## src/rtl/match_run_recorder_if.sv

```systemverilog
// Bus between the run-length recorder, its upstream detector and the reading host.
// The slave modport is the recorder side. The master modport is the detector/host side.
interface match_run_recorder_if #(
  parameter int unsigned LEN_W = 8,
  parameter int unsigned CNT_W = 16
);
  logic             match;
  logic             in_idle;
  logic             rd_ready;
  logic             rd_valid;
  logic [LEN_W-1:0] rd_data;
  logic [CNT_W-1:0] run_count;
  logic             active;
  logic             overflow;
  logic             proto_err;

  modport slave (
    input  match, in_idle, rd_ready,
    output rd_valid, rd_data, run_count, active, overflow, proto_err
  );

  modport master (
    output match, in_idle, rd_ready,
    input  rd_valid, rd_data, run_count, active, overflow, proto_err
  );
endinterface

```

## src/rtl/match_run_recorder.sv

```systemverilog
// Measures contiguous match runs from the run-of-equal-w detector and queues each length in a FIFO.
// It also keeps a saturating run counter and sticky overflow and protocol-error flags.
module match_run_recorder #(
  parameter int unsigned LEN_W = 8,
  parameter int unsigned DEPTH = 4,
  parameter int unsigned CNT_W = 16
) (
  input  logic                 clk,
  input  logic                 rst,
  match_run_recorder_if.slave  bus
);
  localparam int unsigned PTR_W = $clog2(DEPTH);

  localparam logic [0:0] ST_WAIT = 1'b0;
  localparam logic [0:0] ST_RUN  = 1'b1;

  logic [0:0]       r_state;
  logic [LEN_W-1:0] r_len;
  logic [PTR_W-1:0] r_wr_ptr;
  logic [PTR_W-1:0] r_rd_ptr;
  logic [PTR_W:0]   r_occ;
  logic [CNT_W-1:0] r_run_count;
  logic             r_overflow;
  logic             r_proto_err;
  logic [LEN_W-1:0] r_mem [DEPTH];

  logic w_push;
  logic w_pop;
  logic w_full;
  logic w_push_ok;
  logic w_rd_valid;

  assign w_rd_valid = (r_occ != '0);
  assign w_full     = (r_occ == (PTR_W+1)'(DEPTH));
  assign w_push     = (r_state == ST_RUN) && !bus.match;
  assign w_pop      = w_rd_valid && bus.rd_ready;
  // A simultaneous pop frees the head slot, so a push into a full FIFO still lands.
  assign w_push_ok  = w_push && (!w_full || w_pop);

  always_ff @(posedge clk) begin
    if (rst) begin
      r_state     <= ST_WAIT;
      r_len       <= '0;
      r_wr_ptr    <= '0;
      r_rd_ptr    <= '0;
      r_occ       <= '0;
      r_run_count <= '0;
      r_overflow  <= 1'b0;
      r_proto_err <= 1'b0;
    end else begin
      case (r_state)
        ST_WAIT: begin
          if (bus.match) begin
            r_state <= ST_RUN;
            r_len   <= LEN_W'(1);
          end
        end
        default: begin
          if (bus.match) begin
            if (r_len != '1)
              r_len <= r_len + LEN_W'(1);
          end else begin
            r_state <= ST_WAIT;
            r_len   <= '0;
          end
        end
      endcase

      if (w_push && r_run_count != '1)
        r_run_count <= r_run_count + CNT_W'(1);

      if (w_push && !w_push_ok)
        r_overflow <= 1'b1;

      if (bus.match && bus.in_idle)
        r_proto_err <= 1'b1;

      if (w_push_ok)
        r_wr_ptr <= r_wr_ptr + PTR_W'(1);
      if (w_pop)
        r_rd_ptr <= r_rd_ptr + PTR_W'(1);

      if (w_push_ok && !w_pop)
        r_occ <= r_occ + (PTR_W+1)'(1);
      else if (!w_push_ok && w_pop)
        r_occ <= r_occ - (PTR_W+1)'(1);
    end
  end

  always_ff @(posedge clk) begin
    if (!rst && w_push_ok)
      r_mem[r_wr_ptr] <= r_len;
  end

  assign bus.rd_valid  = w_rd_valid;
  assign bus.rd_data   = w_rd_valid ? r_mem[r_rd_ptr] : '0;
  assign bus.run_count = r_run_count;
  assign bus.active    = (r_state == ST_RUN);
  assign bus.overflow  = r_overflow;
  assign bus.proto_err = r_proto_err;
endmodule

```

## src/flat_wrapper.sv

```systemverilog
// flat-port wrapper written by rule: the top's interface ports become plain ports
module match_run_recorder_flat 
#(
  parameter int unsigned LEN_W = 8,
  parameter int unsigned DEPTH = 4,
  parameter int unsigned CNT_W = 16
)
  (clk, rst, bus_match, bus_in_idle, bus_rd_ready, bus_rd_valid, bus_rd_data, bus_run_count, bus_active, bus_overflow, bus_proto_err);
  match_run_recorder_if #(.LEN_W(LEN_W), .CNT_W(CNT_W)) bus_i ();
  input  logic clk;
  input  logic rst;
  input wire logic [$bits(bus_i.match)-1:0] bus_match;
  input wire logic [$bits(bus_i.in_idle)-1:0] bus_in_idle;
  input wire logic [$bits(bus_i.rd_ready)-1:0] bus_rd_ready;
  output wire logic [$bits(bus_i.rd_valid)-1:0] bus_rd_valid;
  output wire logic [$bits(bus_i.rd_data)-1:0] bus_rd_data;
  output wire logic [$bits(bus_i.run_count)-1:0] bus_run_count;
  output wire logic [$bits(bus_i.active)-1:0] bus_active;
  output wire logic [$bits(bus_i.overflow)-1:0] bus_overflow;
  output wire logic [$bits(bus_i.proto_err)-1:0] bus_proto_err;
  assign bus_i.match = bus_match;
  assign bus_i.in_idle = bus_in_idle;
  assign bus_i.rd_ready = bus_rd_ready;
  assign bus_rd_valid = bus_i.rd_valid;
  assign bus_rd_data = bus_i.rd_data;
  assign bus_run_count = bus_i.run_count;
  assign bus_active = bus_i.active;
  assign bus_overflow = bus_i.overflow;
  assign bus_proto_err = bus_i.proto_err;
  match_run_recorder #(.LEN_W(LEN_W), .DEPTH(DEPTH), .CNT_W(CNT_W)) u_core (.clk(clk), .rst(rst), .bus(bus_i));
endmodule
```

## config.mk

```make
export PLATFORM = asap7
export DESIGN_NAME = match_run_recorder_flat
export DESIGN_NICKNAME = d
export VERILOG_FILES = /design/src/rtl/match_run_recorder_if.sv /design/src/rtl/match_run_recorder.sv /design/src/flat_wrapper.sv
export SDC_FILE = /design/constraint.sdc
export NUM_CORES = 1
export LEC_CHECK = 0
export BUFFER_PORTS_ARGS = -buffer_cell BUFx4_ASAP7_75t_R
export CORE_MARGIN = 1.2
export CORE_UTILIZATION = 45
export CORNER = TC
export CTS_CLUSTER_SIZE = 14
export DETAILED_ROUTE_END_ITERATION = 8
export PLACE_DENSITY = 0.68
export SLEW_MARGIN = 20
export SYNTH_ARGS = -nofsm -noshare
export SYNTH_HDL_FRONTEND = slang
export SYNTH_SLANG_ARGS = --single-unit
```

## constraint.sdc

```tcl
# times in ps, capacitances in fF
create_clock -name clk -period 610 [get_ports clk]
set_input_delay 30.5 -clock clk [delete_from_list [all_inputs] [get_ports clk]]
set_output_delay 30.5 -clock clk [all_outputs]
set_load 5 [all_outputs]
```

; ---- Word level (Yosys, flattened, before mapping)
; Memory sizes are Yosys's and may differ from the RTL's. A register that Yosys moved wholly into a read port is not among the register bits.
; Cells that the tools add are included.
[totals]
register_bits = 34
ramBits = 32
out_inout_bits = 28
wordCells = 50
mem_count = 1
[memory_table]
columns = memory, words, width, read_ports, rd_clocked_by_memory_dff, wr, line
row1 = u_core.r_mem, 4, 8, 1, 1, 1, match_run_recorder.sv:25  ; logic [LEN_W-1:0] r_mem [DEPTH];
[classes]
addsub = 6
n_eq_ne = 4
n_mux = 12
n_reduce_logical = 19
[op_table]
columns = cell, count
row1 = 2-to-1 mux 8 bit, 5
row2 = "adder 16 x 1 -> 16 bit, second input constant", 1
row3 = "!= test 16 bit, second input constant", 1
row4 = logical AND 1 bit, 9
row5 = "adder 8 x 1 -> 8 bit, second input constant", 1
row6 = "!= test 8 bit, second input constant", 1
row7 = 2-to-1 mux 3 bit, 2
row8 = zero test 1 bit, 5
row9 = "adder 2 x 1 -> 2 bit, second input constant", 2
row10 = 2-to-1 mux 2 bit, 2
row11 = nonzero test 2 bit, 2
row12 = "adder 3 x 1 -> 3 bit, second input constant", 1
row13 = "equality test 3 bit, second input constant", 1
row14 = 2-to-1 mux 1 bit, 3
row15 = "!= test 3 bit, second input constant", 1
row16 = nonzero test 3 bit, 1
row17 = "subtractor 3 x 1 -> 3 bit, second input constant", 1
row18 = AND reduction 2 bit, 1
row19 = logical OR 1 bit, 1

; ---- Longest topological paths before layout
; Gate-level depths: netlist of run 1.
[logic_depth]
word_depth = 8
ltp_mapped = 7
mapped_depth_nobuf = 4

; ---- Worst setup path after synthesis of run 1
; No wires, ideal clock.
[synth_path]
kind = register -> register
startpoint = register u_core.r_run_count[4], in the netlist u_core.bus.run_count[4]
endpoint = register u_core.r_run_count[3], in the netlist u_core.bus.run_count[3]
setup_ps = 20.2
arrival_ps = 255.1
path_slack_ps = 334.7
path_stages_with_launch = 8
path_cell_list = DFFHQNx1 OR5x1 BUFx3 OR4x1 BUFx6f BUFx12f NAND3x2 AND3x2
[synth_via]
elab_chain_len = 2
[synth_rtl]
columns = item, line
row1 = start: declaration, match_run_recorder.sv:22  ; logic [CNT_W-1:0] r_run_count;
row2 = start signal: assignment, match_run_recorder.sv:70  ; r_run_count <= r_run_count + CNT_W'(1);
row3 = != test 16 bit, match_run_recorder.sv:69  ; if (w_push && r_run_count != '1)
row4 = logical AND 1 bit, match_run_recorder.sv:69
; Every way passes these cells.
; A chain may end at the register's enable or synchronous reset.

; ---- Worst setup path in the final report of run 1
[layout_path]
startpoint = register u_core.r_run_count[4], in the netlist u_core.bus.run_count[4]
endpoint = register u_core.r_run_count[9], in the netlist u_core.bus.run_count[9]
[layout_via]
elab_chain_len = 2
[layout_rtl]
columns = item
row1 = branches (longest 2 deep; another with adder 16 x 1 -> 16 bit)
; Parallel ways; which one is timed is not known.

==> flow_metrics.py, run 1 <==
metrics = {
    "global_route": {
        "grt_pass1_vias": 3299,
        "grt_pass1_wl_mm": 1.544,
        "gr-usage-all-layers": 0.06606,
        "grt-ovfl-total": 0,
        "grt_max_degree": 33,
    },
    "critical_path": {
        "reg2reg_depth": 4,
        "cp_max_fo": 16,
        "worstPathArrival_ps": 400,
        "reg2reg_from": "u_core.bus.run_count[4]",
        "r2r_end": "u_core.bus.run_count[9]",
        "crit_path_start_kind": "flip-flop",
        "worstPathRequired_ps": 659,
        "r2r_slack_ps": 259,
        "criticalPathCategory": "reg2reg",
        "endpoint_kind": "flip-flop",
    },
    "sta": {
        "slew_violations": 0,
        "max_freq_mhz": 2851,
        "slew_headroom": 0.4626,
        "period_share": 0.5751,
        "whs_ps": 9.232,
        "worstMarginPinSlew_ps": 172.0,
        "setup_viol": 0,
        "tns_ps": 0,
        "rsz0062_at_grt": "false",
        "fin_crit_ps": 350.8,
        "skew_ps": 3.829,
        "final_hold_viol_count": 0,
    },
    "clock_network": {
        "clk_pin_slew_ps": 23,
        "cts-hold-fix-buffers": 1,
        "cts-buffers-inserted": 9,
        "h-tree-depth": 3,
        "cts_root_buf": "BUFx4",
        "numClockSinks": 68,
        "cts_tree": "built",
        "clockBufferDepth": 2,
        "postCtsSetupBuffers": 0,
        "clkLatencyLatePin_ps": 62,
        "cts_resized": 0,
    },
    "drt": {
        "m4_length_um": 58,
        "drcViolationCount": 0,
        "wl_um": 936,
        "via_per_inst": 7.072,
        "first_pass_iters": 2,
        "drtIter0Drc": 82,
        "wl_m2_um": 390,
        "wl_per_cell_um": 1.861,
        "vias": 3557,
        "m3_length_um": 472,
        "ant_nets": 0,
    },
    "synthesis": {
        "synth_top_area_cell": "DFFHQNx1",
        "synth-seq-cells": 68,
        "synth.net_count": 415,
        "synth.area.top_cells": "DFFHQNx1, AOI21x1, AND4x1",
        "synthCells": 410,
        "async_flop_share": 0,
        "syn_area_um2": 52.23,
        "synth_ff_type": "DFFHQNx1",
        "yosysWarnings": 1,
        "avgSynthCellArea_um2": 0.1274,
        "synth_cell_types": 31,
        "seq_area_frac_synth": 0.3797,
        "synth_top_area_frac": 0.3797,
    },
    "hold_path": {
        "min_path_type": "in2reg",
        "hold_path_depth": 2,
        "min_to": "u_core.bus.active",
        "hp-start": "bus_match",
    },
    "layout": {
        "syn2layout_area_growth_pct": 9.324,
        "post_route_cells_drive_above_1_share": 0.2588,
        "antenna_cells": 0,
        "num-nets-final": 425,
        "finish.utilization": 0.5071,
    },
    "floorplanning": {
        "start_util": 0.4639,
        "std_cell_rows": 39,
        "io_pins": 33,
        "core_um2": 112.6,
        "die_y_um": 13.17,
        "dieArea_um2": 173.5,
        "die_w_um": 13.17,
    },
    "placed_design": {
        "place_congestion": 0.5204,
        "dpl.hpwl_um": 670.1,
        "port_buffers": 32,
    },
    "power": {
        "leakage_nw": 52.98,
        "pwr-share-clk": 0.347,
        "swShare": 0.2481,
        "combPwrFrac": 0.109,
        "p_int_uw": 216.6,
        "peakVddDrop_uv": 2123,
        "power_density_nw_per_um2": 5046,
        "p_seq_frac": 0.545,
        "power.switching_uw": 71.47,
    },
    "status": {
        "status": "finished clean",
    },
    "job": {
        "maxCapViolations": 0,
    },
}
==> kinds of logic (layout without fill, tap and decap cells) <==
group / count (synthesis) / in the layout / share of synthesized area
simple gates: 144 / 144 / 0.2714
compound gates: 109 / 109 / 0.2443
buf+inv: 87 / 102 / 0.09855
flops: 68 / 68 / 0.3797
xor+xnor: 2 / 2 / 0.006142
==> per-layer routing <==
layer  vias to the layer above  share of wire  global-route usage
M7                           -              0                   0
M6                           0              0                   0
M5                           0          0.014             0.01575
M4                          26          0.062             0.02274
M3                         130           0.50              0.1359
M2                        1939           0.42              0.1454
M1                        1462              -                   -
==> critical path, cell delays in order (launching register included) <==
cell	delay [ps]
DFFHQNx1	65
OR5x1	73
OR4x1	101
NAND2x1	58
OA211x2	40
==> worst max-delay path by stage <==
| stage | from | endpoint | slack, ps | depth (start not counted) |
|---|---|---|---|---|
| after global routing | u_core.bus.run_count[4] | u_core.bus.run_count[9] | 248 | 4 |
| after global placement | u_core.bus.run_count[4] | u_core.bus.run_count[9] | 263 | 4 |
| final | u_core.bus.run_count[4] | u_core.bus.run_count[9] | 259 | 4 |
| after CTS | u_core.bus.run_count[4] | u_core.bus.run_count[9] | 262 | 4 |
| after floorplan | u_core.bus.run_count[4] | u_core.bus.run_count[3] | 335 | 7 |
| after detailed placement | u_core.bus.run_count[4] | u_core.bus.run_count[9] | 262 | 4 |
==> per-stage QoR <==
stage | cell area [um^2] | cells | setup WS [ps] | total power [mW]
2_1_floorplan | 52.23 | 410 | 334.7 | 0.1897
3_3_place_gp | 54.86 | 484 | 262.6 | 0.1933
3_5_place_dp | 55.16 | 486 | 262.0 | 0.1939
4_1_cts | 57.10 | 503 | 261.5 | 0.2893
5_1_grt | 57.10 | 503 | 248.0 | 0.2959
6_report | 57.10 | 503 | 259.2 | 0.2881
==> state kept, by name, summed over array words and instances (netlist names), named ones only <==
signal / cells
u_core.bus.active: 1
u_core.bus.overflow: 1
u_core.bus.proto_err: 1
u_core.bus.run_count: 16
u_core.r_len: 8
u_core.r_mem: 32
u_core.r_occ: 3
u_core.r_rd_ptr: 2
u_core.r_wr_ptr: 2
==> cell usage after synthesis, drive strengths merged, types with 7 or more instances <==
master  instances
AND3           17
AOI21          41
AND4           40
OR4            13
BUF            36
NOR2           10
OR3            15
DFFHQN         68
AO21           16
OAI21           9
OA211          23
NAND2          27
OA21           13
AND2            7
INV            51
==> cell type report <==
class | count | area, um^2
multi-input combinational | 255 | 27.25
timing repair buffer | 35 | 3.630
tap | 78 | 2.274
inverter | 51 | 2.245
sequential | 68 | 19.83
clock inverter | 2 | 0.1458
clock buffer | 14 | 1.720
fill | 557 | 55.49
==> placed cells by master, fill, tap and decap left out, types with 9 or more instances in the layout <==
cell / count
OR3x1: 15
BUFx4: 41
OR4x1: 13
AND3x1: 15
AOI21x1: 41
OA211x2: 23
NOR2x1: 10
DFFHQNx1: 68
OAI21x1: 9
OA21x2: 13
NAND2x1: 27
AO21x1: 16
INVx1: 50
AND4x1: 39
==> power groups by stage <==
stage	registers (mW)	logic, mW	clock network [mW]
finish	0.157	0.0313	0.0998
global route	0.158	0.0331	0.105
CTS	0.157	0.0313	0.101
detailed placement	0.163	0.0312	0
global placement	0.163	0.0307	0
floorplan	0.160	0.0297	0
Power figures use the tool's default switching activity.
==> run 2: changes to the inputs <==
- ABC_AREA: default -> 1
- PLACE_DENSITY: 0.68 -> 0.7
- clock period: 610 -> 296 ps (I/O delays scaled with it)
==> flow_metrics.py, run 2 <==
metrics = {
    "synthesis": {
        "yosysWarnings": 1,
        "synth_comb_area_leader": "compound AO/OA/AOI/OAI gates",
        "synth-seq-cells": 68,
        "synth_most_common_cell": "DFFHQNx1",
        "async_flop_share": 0,
        "synth_ff_type": "DFFHQNx1",
        "synth_top_cells_by_count": "DFFHQNx1, OAI21x1, AO21x1, INVx1, NOR2x1",
        "seq_area_frac_synth": 0.3648,
        "synth_cell_types": 29,
        "syn_area_um2": 54.35,
        "synth.net_count": 440,
        "synthCells": 435,
        "synth_xor_xnor_area_share": 0.02361,
        "synth_fa_ha_area_frac": 0,
        "synthSimpleGateAreaFrac": 0.2057,
        "synth_compound_area_frac": 0.3264,
        "synth.area.top_cells": "DFFHQNx1, OAI21x1, AO21x1",
        "synth_top_area_cell": "DFFHQNx1",
        "avgSynthCellArea_um2": 0.1250,
        "synth_top_area_frac": 0.3648,
    },
    "critical_path": {
        "crit_path_start_kind": "flip-flop",
        "reg2reg_from": "u_core.r_occ[0]",
        "cpPeakStageDelay_ps": 69,
        "endpoint_kind": "output pin",
        "worstPathRequired_ps": 281,
        "cp_cell_sequence": "NAND2x2 -> NOR2x2 -> AOI21x1 -> BUFx4",
        "worstPathArrival_ps": 261,
        "worstSetupStartpoint": "u_core.r_occ[0]",
        "cp_max_fo": 9,
        "criticalPathCategory": "reg2out",
        "crit_slowest_cell": "DFFHQNx1",
    },
    "status": {
        "status": "finished clean",
    },
    "floorplanning": {
        "start_util": 0.4614,
        "std_cell_rows": 40,
        "core_um2": 117.8,
        "io_pins": 33,
        "die_w_um": 13.39,
        "die_y_um": 13.39,
        "dieArea_um2": 179.3,
    },
    "sta": {
        "fin_crit_ps": 276.0,
        "setup_viol": 0,
        "slew_violations": 0,
        "final_hold_viol_count": 0,
        "worstMarginPinSlew_ps": 85.98,
        "max_freq_mhz": 3624,
        "period_share": 0.9323,
        "rsz0062_at_grt": "false",
        "setup_slack_ps": 20.04,
        "skew_ps": 3.422,
        "tns_ps": 0,
        "slew_headroom": 0.7313,
    },
    "placed_design": {
        "place_ws_ps": 25.69,
        "place_congestion": 0.5201,
        "dpl.hpwl_um": 718.5,
        "port_buffers": 32,
    },
    "drt": {
        "via_per_inst": 6.576,
        "drtIter0Drc": 103,
        "ant_nets": 0,
        "wl_um": 949,
        "first_pass_iters": 3,
        "wl_per_cell_um": 1.683,
        "vias": 3709,
        "drcViolationCount": 0,
    },
    "global_route": {
        "grt-ovfl-total": 0,
        "grt_max_degree": 28,
        "grt_pass1_vias": 3535,
        "grt_pass1_wl_mm": 1.598,
        "gr-usage-all-layers": 0.06831,
    },
    "power": {
        "peakVddDrop_uv": 5038,
        "leakage_nw": 57.37,
        "power_density_nw_per_um2": 10980,
    },
    "layout": {
        "antenna_cells": 0,
        "num-nets-final": 484,
        "post_route_cells_drive_above_1_share": 0.2211,
        "syn2layout_area_growth_pct": 14.51,
        "top_register": "u_core.r_mem",
        "final_cell_mix": "DFFHQNx1, OAI21x1, AO21x1",
        "layout_commonest_cell": "DFFHQNx1",
        "largest_register_ffs": 32,
    },
    "clock_network": {
        "clk_pin_slew_ps": 22,
        "clockBufferDepth": 2,
        "numClockSinks": 68,
        "clkLatencyLatePin_ps": 63,
        "cts-buffers-inserted": 9,
        "cts_tree": "built",
        "h-tree-depth": 3,
        "cts_root_buf": "BUFx4",
    },
    "job": {
        "maxCapViolations": 0,
    },
    "hold_path": {
        "hp-start": "bus_match",
        "min_path_type": "in2reg",
    },
}
## run 2: path summary, 6_finish.rpt
kind | end | cells past startpoint | slack, ps
setup / recovery | bus_rd_data[6] | 4 | 20
hold / removal | u_core.r_len[0] | 4 | 3
setup reg to reg | u_core.r_mem[1][0] | 6 | 22
hold reg to reg | u_core.bus.run_count[15] | 1 | 59
## run 2: report_power, final
group | internal, mW | leakage, nW | switching, mW | total [mW]
Sequential | 0.298 | 14.9 | 0.0129 | 0.311
Combinational | 0.0560 | 39.7 | 0.0841 | 0.140
Clock | 0.133 | 2.82 | 0.0992 | 0.232
Total | 0.487 | 57.4 | 0.196 | 0.683
## run 2: timing repair
item	in CTS	in global routing
setup buffers	0	0
hold endpoints to repair	4	0
setup endpoints to repair	6	0
gates resized for setup	2	0
hold buffers	4	0
## run 2: final cells by class
class	count	area [um^2]
clock inverters	1	0.07290
well taps	80	2.333
flip-flops and latches	68	19.83
inverters	56	2.537
clock buffers	15	2.070
repair buffers	54	5.132
fillers	620	55.56
multi-input cells	290	30.27
## run 2: through the flow
stage	std cells	hold WS (ps)	utilization	power, mW	area (um^2)
5_1_grt	564	0.7436	0.5283	0.7034	62.24
3_5_place_dp	544	47.28	0.5071	0.4617	59.73
6_report	564	2.918	0.5283	0.6835	62.24
4_1_cts	564	2.127	0.5283	0.6864	62.24
2_1_floorplan	435	21.89	-	0.4369	54.35
3_3_place_gp	544	46.88	0.5071	0.4605	59.73
## run 2: logic make-up (layout without fill, tap and decap cells)
family	Yosys count	after routing
simple gates	116	116
compound gates	166	166
flops	68	68
buf+inv	77	126
xor+xnor	8	8
## run 2: routing by layer
| layer | wire length (um) | GRT usage |
|---|---|---|
| M4 | 71 | 0.02363 |
| M5 | 24 | 0.02364 |
| M3 | 458 | 0.1310 |
| M2 | 394 | 0.1556 |
| M7 | 0 | 0 |
| M6 | 0 | 0 |
## run 2: worst max-delay path, delay by kind of cell, from the launching register on
family | cells | cell delay, ps
buffers and inverters | 1 | 34
and+or+nand+nor | 2 | 66
AOI/OAI and AO/OA | 1 | 24
DFF | 1 | 69
